## src/rtl/alu_driver.sv

```systemverilog
// Command front end for the combinational ALU: registered issue stage, result capture and tagged response FIFO.
// Optional sticky carry/overflow accumulator is built when ALU_DRV_STICKY_EN is defined.
module alu_driver #(
  parameter int TAG_W = 4,
  parameter int DEPTH = 4
) (
  input  logic                       clk,
  input  logic                       rst_n,
  input  logic                       cmd_valid,
  output logic                       cmd_ready,
  input  logic [2:0]                 cmd_op,
  input  logic [31:0]                cmd_a,
  input  logic [31:0]                cmd_b,
  input  logic [TAG_W-1:0]           cmd_tag,
  output logic [2:0]                 alu_op,
  output logic [31:0]                alu_a,
  output logic [31:0]                alu_b,
  input  logic [31:0]                alu_y,
  input  logic                       alu_z,
  input  logic                       alu_n,
  input  logic                       alu_c,
  input  logic                       alu_v,
`ifdef ALU_DRV_STICKY_EN
  input  logic                       sticky_clr,
  output logic [1:0]                 sticky_cv,
`endif
  output logic                       rsp_valid,
  input  logic                       rsp_ready,
  output logic [31:0]                rsp_y,
  output logic [3:0]                 rsp_flags,
  output logic [TAG_W-1:0]           rsp_tag,
  output logic                       rsp_illegal,
  output logic [$clog2(DEPTH+1)-1:0] count
);

  localparam int PW = $clog2(DEPTH);
  localparam int CW = $clog2(DEPTH+1);
  localparam int EW = 32 + 4 + TAG_W + 1;

  logic             iss_valid_q, iss_valid_d;
  logic [2:0]       iss_op_q, iss_op_d;
  logic [31:0]      iss_a_q, iss_a_d;
  logic [31:0]      iss_b_q, iss_b_d;
  logic [TAG_W-1:0] iss_tag_q, iss_tag_d;
  logic             cmd_ready_q, cmd_ready_d;
  logic             rsp_valid_q, rsp_valid_d;
  logic [PW-1:0]    wr_ptr_q, wr_ptr_d;
  logic [PW-1:0]    rd_ptr_q, rd_ptr_d;
  logic [CW-1:0]    count_q, count_d;
  logic [EW-1:0]    head_q, head_d;
  logic [EW-1:0]    mem_q [DEPTH];

  logic          accept;
  logic          push;
  logic          pop;
  logic          illegal;
  logic [EW-1:0] push_data;

  assign accept    = cmd_valid & cmd_ready_q;
  assign push      = iss_valid_q;
  assign pop       = rsp_valid_q & rsp_ready;
  assign illegal   = iss_op_q[2] & iss_op_q[1];
  assign push_data = {alu_y, alu_z, alu_n, alu_c, alu_v, iss_tag_q, illegal};

  always_comb begin
    iss_valid_d = accept;
    iss_op_d    = accept ? cmd_op  : iss_op_q;
    iss_a_d     = accept ? cmd_a   : iss_a_q;
    iss_b_d     = accept ? cmd_b   : iss_b_q;
    iss_tag_d   = accept ? cmd_tag : iss_tag_q;

    wr_ptr_d = wr_ptr_q + PW'(push);
    rd_ptr_d = rd_ptr_q + PW'(pop);
    count_d  = count_q + CW'(push) - CW'(pop);

    // Reserve a slot for the command that would be in the issue stage next cycle.
    cmd_ready_d = ({1'b0, count_d} + {{CW{1'b0}}, iss_valid_d}) < (CW+1)'(DEPTH);
    rsp_valid_d = (count_d != '0);

    // Head register: when the new head slot is being written this edge, forward the capture.
    head_d = head_q;
    if (rsp_valid_d) begin
      if (push && (rd_ptr_d == wr_ptr_q)) head_d = push_data;
      else                                head_d = mem_q[rd_ptr_d];
    end
  end

  always_ff @(posedge clk or negedge rst_n) begin
    if (!rst_n) begin
      iss_valid_q <= 1'b0;
      iss_op_q    <= '0;
      iss_a_q     <= '0;
      iss_b_q     <= '0;
      iss_tag_q   <= '0;
      cmd_ready_q <= 1'b0;
      rsp_valid_q <= 1'b0;
      wr_ptr_q    <= '0;
      rd_ptr_q    <= '0;
      count_q     <= '0;
      head_q      <= '0;
    end else begin
      iss_valid_q <= iss_valid_d;
      iss_op_q    <= iss_op_d;
      iss_a_q     <= iss_a_d;
      iss_b_q     <= iss_b_d;
      iss_tag_q   <= iss_tag_d;
      cmd_ready_q <= cmd_ready_d;
      rsp_valid_q <= rsp_valid_d;
      wr_ptr_q    <= wr_ptr_d;
      rd_ptr_q    <= rd_ptr_d;
      count_q     <= count_d;
      head_q      <= head_d;
    end
  end

  always_ff @(posedge clk) begin
    if (push) mem_q[wr_ptr_q] <= push_data;
  end

`ifdef ALU_DRV_STICKY_EN
  logic [1:0] sticky_cv_q, sticky_cv_d;

  always_comb begin
    sticky_cv_d = sticky_clr ? 2'b00 : sticky_cv_q;
    if (push && !illegal) sticky_cv_d = sticky_cv_d | {alu_c, alu_v};
  end

  always_ff @(posedge clk or negedge rst_n) begin
    if (!rst_n) sticky_cv_q <= 2'b00;
    else        sticky_cv_q <= sticky_cv_d;
  end

  assign sticky_cv = sticky_cv_q;
`endif

  assign cmd_ready   = cmd_ready_q;
  assign alu_op      = iss_op_q;
  assign alu_a       = iss_a_q;
  assign alu_b       = iss_b_q;
  assign rsp_valid   = rsp_valid_q;
  assign rsp_y       = head_q[EW-1 -: 32];
  assign rsp_flags   = head_q[TAG_W+1 +: 4];
  assign rsp_tag     = head_q[1 +: TAG_W];
  assign rsp_illegal = head_q[0];
  assign count       = count_q;

endmodule

```

## config.mk

```make
export PLATFORM = ihp-sg13g2
export DESIGN_NAME = alu_driver
export DESIGN_NICKNAME = d
export VERILOG_FILES = /design/src/rtl/alu_driver.sv
export SDC_FILE = /design/constraint.sdc
export NUM_CORES = 1
export LEC_CHECK = 0
export ABC_AREA = 1
export BUFFER_PORTS_ARGS = -buffer_cell sg13g2_buf_4
export CORE_MARGIN = 18
export CORE_UTILIZATION = 53
export CTS_BUF_LIST = sg13g2_buf_4
export CTS_CLUSTER_SIZE = 7
export DETAILED_ROUTE_END_ITERATION = 8
export GPL_TIMING_DRIVEN = 0
export PLACE_DENSITY = 0.8
export RECOVER_POWER = 25
export SLEW_MARGIN = 20
export SYNTH_ARGS = -nofsm -noshare
export SYNTH_HDL_FRONTEND = slang
export SYNTH_SLANG_ARGS = --single-unit
```

## constraint.sdc

```tcl
create_clock -name clk -period 1.26 [get_ports clk]
set_clock_uncertainty 0.15 [all_clocks]
set_input_delay 0.189 -clock clk [delete_from_list [all_inputs] [get_ports clk]]
set_output_delay 0.189 -clock clk [all_outputs]
set_load 0.05 [all_outputs]
```

==> metrics.md, run 1 <==
| Metric | Value |
|---|---|
| Status | finished with violations |
| Failing checks | setup timing |
| Finished Layout Cells | 2,219 |
| Max-fanout violation count | 0 |
| N_diodes | 0 |
| Netlist cell types | 27 |
| IO Count | between 200 and 250 |
| PD cells | approximately 1300 nW/um2 |
| Setup-failing EPs final | 205 |
| Fmax achieved | approximately 0.56 GHz |
| P&R area growth vs syn | 45.11% |
| Total vias in the final route | around 14,000 |
| Post-synthesis simple-gate area fraction | around a quarter |
| XOR/XNOR Fraction of Synth Area | less than 1% |
| Via density | ~6.4 |
| Sequential area share after synthesis | a little under three fifths |
| Hold Violations, Final | 0 |
| Crit-path max cell delay | 0.22 ns |
| Worst path most repeated cell | nand2_2 |
| First-pass GRT wire length | 103.0 mm |
| CTS Sinks | 286 |
| All-Layer GR Usage | approximately 14% |
| Die H | ~250 um |
| Combinational power share | about half |
| Static leakage | just over 1 uW |
| CP Launch Type | flop |
| Reg clk slew, reported paths | 0.06 ns |
| Final WL | between 70 and 80 mm |
| Yosys top cell by area | dfrbpq_1 |
| Worst Path Buf+Inv | 6 |
| Largest family of logic cells by synthesized area | simple AND/OR/NAND/NOR gates |
| Gpl congestion | around 0.5 |
| Ys flop type | dfrbpq_1 |
| Critical Path RT | roughly 1.4 ns |
| Actual slew at the worst max-slew pin | approximately 0.36 ns |
| Slew Limit Headroom | 85.66% |
| Grt ovf | 0 |
| Cts hold-fix bufs | 110 |
| CTS H-Tree Depth | 3 |
| Routed wire length per instance | 35.57 um |
| CTS tree | done |
| Yosys warning count | 1 |
| Clock network fraction of total power | a little under a tenth |
| DRC | 0 |
| Final min period | between 1.5 and 2 ns |
| CTS Buf Count | 60 |
| Cell Rows | 57 |
| Layout cell share with drive strength beyond 1 | a little under a third |
| Drt pass-1 iters | 5 |
| RSZ-0062 raised after global routing | yes |
| Nets | 2,300 |
| Die ar. | 64,570 um2 |
| Most area-consuming cells after synthesis | dfrbpq_1 (56%), nand3_1 (7.2%), nand2_1 (6.5%) |
| Initial core utilization | 53.81% |
| Core Util, Final | around 78% |
| Cells after DPL | just under 2,000 |
| Number of max-cap violations | 0 |
| Placed instance area | 30,560 um2 |
| Synth Instances | about 1,500 |
| Worst Setup Path Type | flop to flop |
| Drt initial violations | roughly 1,400 |
| Tcrit/Tclk final | 142.8% |
| Reg-to-Reg Start | rsp_valid |
| Compound-Gate Fraction of Synth Area | under 10% |
| Critical Path Sink Type | flop |
| Avg Inst Size Synth | approximately 17 um2 |
| Peak supply drop | 0.02163 V |
| Antenna-violating nets left | 0 |
| Cells along the critical path | nand2_2 > buf_2 > nand2b_2 > nand2_2 > inv_2 > nor2_2 > nor2_2 > buf_8 > nand2_2 > buf_8 > buf_16 > buf_16 > nand2_2 > nand2_1 > nand2_1 > nand2_1 |
| P_int | 30,920 uW |
| FILL cells | 1,683 |
| Worst min-delay path category | input port to flop |
| Slowest-stage cell, CP | dfrbpq_2 |
| Post-synth top cells | dfrbpq_1 (286), nand2_1 (227), nand3_1 (200), o21ai_1 (113), nand2_2 (109) |
| # port buffers | between 200 and 250 |
| Area of the multi-input gates | around 9700 um2 |
| Post-synth top area share | roughly 56% |
| PnR worst setup slack | -0.5396 ns |
| Largest net degree at the start of global routing | 9 |
| Clk buf depth | 3 |
| Synth Register Bits | ~290 |
| FF/Latch Area | around 14,000 um2 |
| Design Area, Final | approximately 37,000 um2 |
| Vias in the first global route | ~13,000 |
| Crit path launch | rsp_valid |
| CP Max Fanout | 8 |
| Core Box Area | 46,850 um2 |
| Multiplexer share of the synthesized area | under 10% |
| Die Width | 254.1 um |
| Crit path DAT | 1.95 ns |
| Sw Share | 35.92% |
| Tapcell count | 0 |
| Slew Limit Fails | 0 |
| Root buffer cell | buf_4 |
| Reg2Reg Setup Slack | -0.54 ns |
| Pre-CTS setup slack | -0.6370 ns |
| Worst skew pair latency | between 0.4 and 0.5 ns |
| Min-delay src | rsp_ready |
| Detailed Place HPWL | ~47 mm |
| Design Power | a little under 50,000 uW |
| Top-count cell post-synth | dfrbpq_1 |
| Sequential fraction of design power | between 40% and 50% |
| Crit path max-delay family | simple AND/OR/NAND/NOR gates |
| Initial antenna violation count | 0 |
| Sw Pwr | between 15,000 and 20,000 uW |
| Mapped Area | 25,210 um2 |
[stage by stage]
stage	TNS, ns	hold slack, ns
after floorplan	-6.055	0.1157
after global placement	-35.27	0.1249
after detailed placement	-85.64	0.1291
after CTS	-11.33	-0.01877
after global routing	-34.99	-0.008182
final	-28.95	0.02316
[power groups by stage]
stage	Clock, uW	Sequential (uW)	Combinational, uW
6_report	4490	20200	23500
5_1_grt	4770	20500	24800
4_1_cts	4230	19900	20800
3_5_place_dp	0	20100	18400
3_3_place_gp	0	19900	17300
2_1_floorplan	0	22600	9440
[cell usage in the layout (no fill, tap or decap), drive strengths merged, types with 2 or more instances in the layout]
cell | synthesis | final
dlygate4sd3 | 0 | 110
tiehi | 1 | 164
nor2 | 63 | 63
o21ai | 113 | 113
nand3b | 52 | 52
xor2 | 3 | 3
nand2b | 84 | 84
buf | 113 | 569
a21oi | 56 | 56
nor3 | 3 | 3
nand3 | 200 | 200
dfrbpq | 286 | 286
nand2 | 336 | 336
mux2 | 67 | 67
nor2b | 2 | 2
xnor2 | 2 | 2
inv | 81 | 108
[final cells by class]
type                       count  share of cell area, %
buffer                       109                  5.356
clock buffer                  65                  2.579
clock inverter                27                 0.4563
inverter                      81                  1.285
multi-input combinational    982                  26.48
sequential                   286                  38.32
tie                          164                  3.253
timing repair buffer         505                  22.27
[tightest hold or removal path, cell delays in order]
cell     delay, ns
buf_4         0.07
nand3_1       0.05
nand2_2       0.08
xnor2_1       0.13
[registers in the layout, summed over array words and instances, names as in the netlist]
signal,cells
iss_valid_q,1
alu_op,3
alu_a,32
head_q,41
cmd_ready,1
iss_tag_q,4
rd_ptr_q,2
alu_b,32
count,3
mem_q,164
rsp_valid,1
wr_ptr_q,2
[worst paths after layout]
check	to	cells after the start
setup / recovery	head_q[1]	16
hold / removal	count[0]	4
setup reg to reg	head_q[1]	16
hold reg to reg	mem_q[2][35]	2
max in group asynchronous	alu_a[25]	5
min in group asynchronous	head_q[19]	2
[routing by layer]
metal / up-vias / wire length, um / global-route usage [%]
Metal1: 6341 / - / -
Metal2: 6779 / 39750 / 36.98
Metal3: 1111 / 28520 / 19.37
Metal4: 38 / 10420 / 1.129
Metal5: - / 246 / 0
[what timing repair did]
item / CTS / global route
pin swaps: 27 / 27
resized for setup: 294 / 159
hold endpoints to repair: 254 / 1
gates cloned: 0 / 0
setup endpoints to repair: 242 / 254
setup buffers: 27 / 25
[cells by family (layout without fill, tap and decap cells)]
group / Yosys count / in the layout
DFF: 286 / 286
AOI/OAI and AO/OA: 169 / 169
other: 1 / 164
xor gates and xnor gates: 5 / 5
buffers and inverters: 194 / 787
muxes: 67 / 67
and+or+nand+nor: 741 / 741
Power figures use the tool's default switching activity.
==> run 2: changes to the inputs <==
Settings changed: SETUP_SLACK_MARGIN set to 0.15, TNS_END_PERCENT set to 20.
==> run 2 against run 1 <==
Effect of this change: the flow still finishes with violations (setup timing); combinational power increased by 11%; flip-flop and latch count unchanged; non-clock buffer count increased by 16; global-route usage increased by 1.2 points; core utilization increased by 4.5 points; power increased by 6.9%; register-to-register slack got worse by 0.04 ns; clock power increased by 2%; largest cell class unchanged; highest routed layer unchanged.
==> metrics.md, run 2 (synthesized netlist as in run 1, its figures left out) <==
| Metric | Value |
|---|---|
| Most frequent cells in the layout | buf_4 (241), dfrbpq_1 (220), nand2_2 (211) |
| Reg clk slew, reported paths | 0.06 ns |
| CP Launch Type | flop |
| Worst Setup Path Type | flop to flop |
| Cells after DPL | about 2,000 |
| Routed wire length per instance | roughly 40 um |
| Core Box Area | approximately 47,000 um2 |
| RSZ-0062 raised after global routing | yes |
| Worst skew pair latency | roughly 0.44 ns |
| Fmax achieved | between 0.5 and 0.6 GHz |
| Antenna-violating nets left | 0 |
| Critical Path RT | roughly 1.4 ns |
| CTS H-Tree Depth | 3 |
| Drt initial violations | roughly 1,800 |
| Number of max-cap violations | 0 |
| Status | finished with violations |
| All-Layer GR Usage | between 10% and 20% |
| First-pass GRT wire length | between 100 and 150 mm |
| WHS Endpoint | alu_a[31] |
| Final WL | around 90 mm |
| PnR worst setup slack | -0.5806 ns |
| WHS Path Cells | 4 |
| Reg2Reg Setup Slack | -0.58 ns |
| Tcrit/Tclk final | 146.1% |
| Largest Register | mem_q |
| Gpl congestion | roughly 0.5 |
| Max reg flops | between 150 and 200 |
| Total vias in the final route | ~15,000 |
| Finished Layout Cells | roughly 2,200 |
| Reg-to-Reg Start | rsp_valid |
| CTS Buf Count | between 50 and 60 |
| IO Count | ~220 |
| CP Max Fanout | 8 |
| DRC | 0 |
| Tapcell count | 0 |
| Crit-path max cell delay | 0.24 ns |
| PD cells | 1332 nW/um2 |
| Worst R2R Path Depth | 12 |
| Via density | approximately 7 |
| Detailed Place HPWL | ~47 mm |
| Hold Violations, Final | 0 |
| Layout cell share with drive strength beyond 1 | 38.19% |
| Max-fanout violation count | 0 |
| Final min period | ~1.8 ns |
| Final TNS setup | -31.27 ns |
| Die Width | approximately 250 um |
| Cts hold-fix bufs | approximately 110 |
| Critical Path Sink Type | flop |
| Root buffer cell | buf_4 |
| Slew Limit Fails | 0 |
| Die H | between 200 and 300 um |
| N_diodes | 0 |
| # port buffers | between 200 and 250 |
| Largest net degree at the start of global routing | 9 |
| Vias in the first global route | 13,914 |
| Crit path launch | rsp_valid |
| Drt pass-1 iters | 5 |
| Initial core utilization | a little over half |
| Nets | roughly 2,300 |
| Cells along the critical path | buf_1 > nand4_1 > nand2_2 > buf_8 > buf_1 > buf_8 > nand3_1 > nand2_1 > nand2_2 > nand2_2 > nand2_2 > nand2_2 |
| Setup-failing EPs final | 137 |
| Min-delay src | cmd_valid |
| Initial antenna violation count | 0 |
| Slew Limit Headroom | ~90% |
| Worst path most repeated cell | nand2_2 |
| Clk buf depth | 3 |
| Crit path DAT | 2.00 ns |
| Cell Rows | between 50 and 60 |
| Largest regs | mem_q (164), head_q (41) |
| CTS Sinks | about 290 |
| CTS tree | done |
| Grt ovf | 0 |
| R2R Path End | head_q[15] |
| Actual slew at the worst max-slew pin | roughly 0.30 ns |
| Slowest-stage cell, CP | dfrbpq_2 |
| Static leakage | 1.016 uW |
| Failing checks | setup timing |
| Worst min-delay path category | input port to flop |
| Peak supply drop | around 0.035 V |
| Die ar. | 64,570 um2 |
| Most common cell after layout, fill and taps aside | buf_4 |
| P&R area growth vs syn | 53.54% |
-- run 2: routing by layer --
metal | vias to the layer above | routed length (um) | global-route usage, % | part of all wire, %
Metal2 | 7354 | 42270 | 39.62 | 47
Metal1 | 6386 | - | - | -
Metal3 | 1549 | 33170 | 20.81 | 37
Metal5 | - | 694 | 0 | 0.77
Metal4 | 97 | 14130 | 2.177 | 16
-- run 2: repair_timing --
action,in CTS,in global routing
gates cloned,0,0
setup buffers,35,25
endpoints found under the hold margin,255,2
endpoints found under the setup margin,338,390
gates resized for setup,480,253
pin swaps,62,42
-- run 2: critical path: cells and delay by family (launching register included) --
kind          cells  cell delay (ns)
simple gates      8             0.77
buf+inv           4             0.54
flops             1             0.24
-- run 2: worst max-delay path by stage --
stage	endpoint	cells after the start
4_1_cts	count[1]	15
6_report	head_q[15]	12
3_3_place_gp	head_q[16]	14
3_5_place_dp	alu_a[13]	7
5_1_grt	count[1]	15
2_1_floorplan	head_q[2]	15
-- run 2: cell type report --
| class | instances | area [um2] |
|---|---|---|
| Timing Repair Buffer | 517 | 9310 |
| Clock inverter | 31 | 174.2 |
| Clock buffer | 65 | 943.5 |
| Sequential cell | 286 | 14130 |
| Buffer | 113 | 2531 |
| Fill cell | 1310 | 8141 |
| Multi-Input combinational cell | 982 | 9968 |
| Inverter | 81 | 460.9 |
| Tie cell | 164 | 1190 |
-- run 2: where the power goes --
group / total [uW] / switching (uW) / internal [uW]
sequential: 20900 / 2160 / 18700
combinational: 26100 / 14100 / 12000
clock: 4570 / 2600 / 1970
total: 51600 / 18900 / 32700
-- run 2: through the flow --
stage          hold slack, ns  util [%]  setup WS, ns  area (um2)  total power [uW]
2_1_floorplan          0.1157         -       -0.1496       26420             32010
3_3_place_gp           0.1251     63.31       -0.2813       29660             37180
3_5_place_dp           0.1297     65.26       -0.7081       30570             38350
4_1_cts              -0.07421     78.82       -0.2940       36930             46080
5_1_grt              -0.01484     82.62       -0.6290       38710             53070
6_report              0.02654     82.62       -0.5806       38710             51560
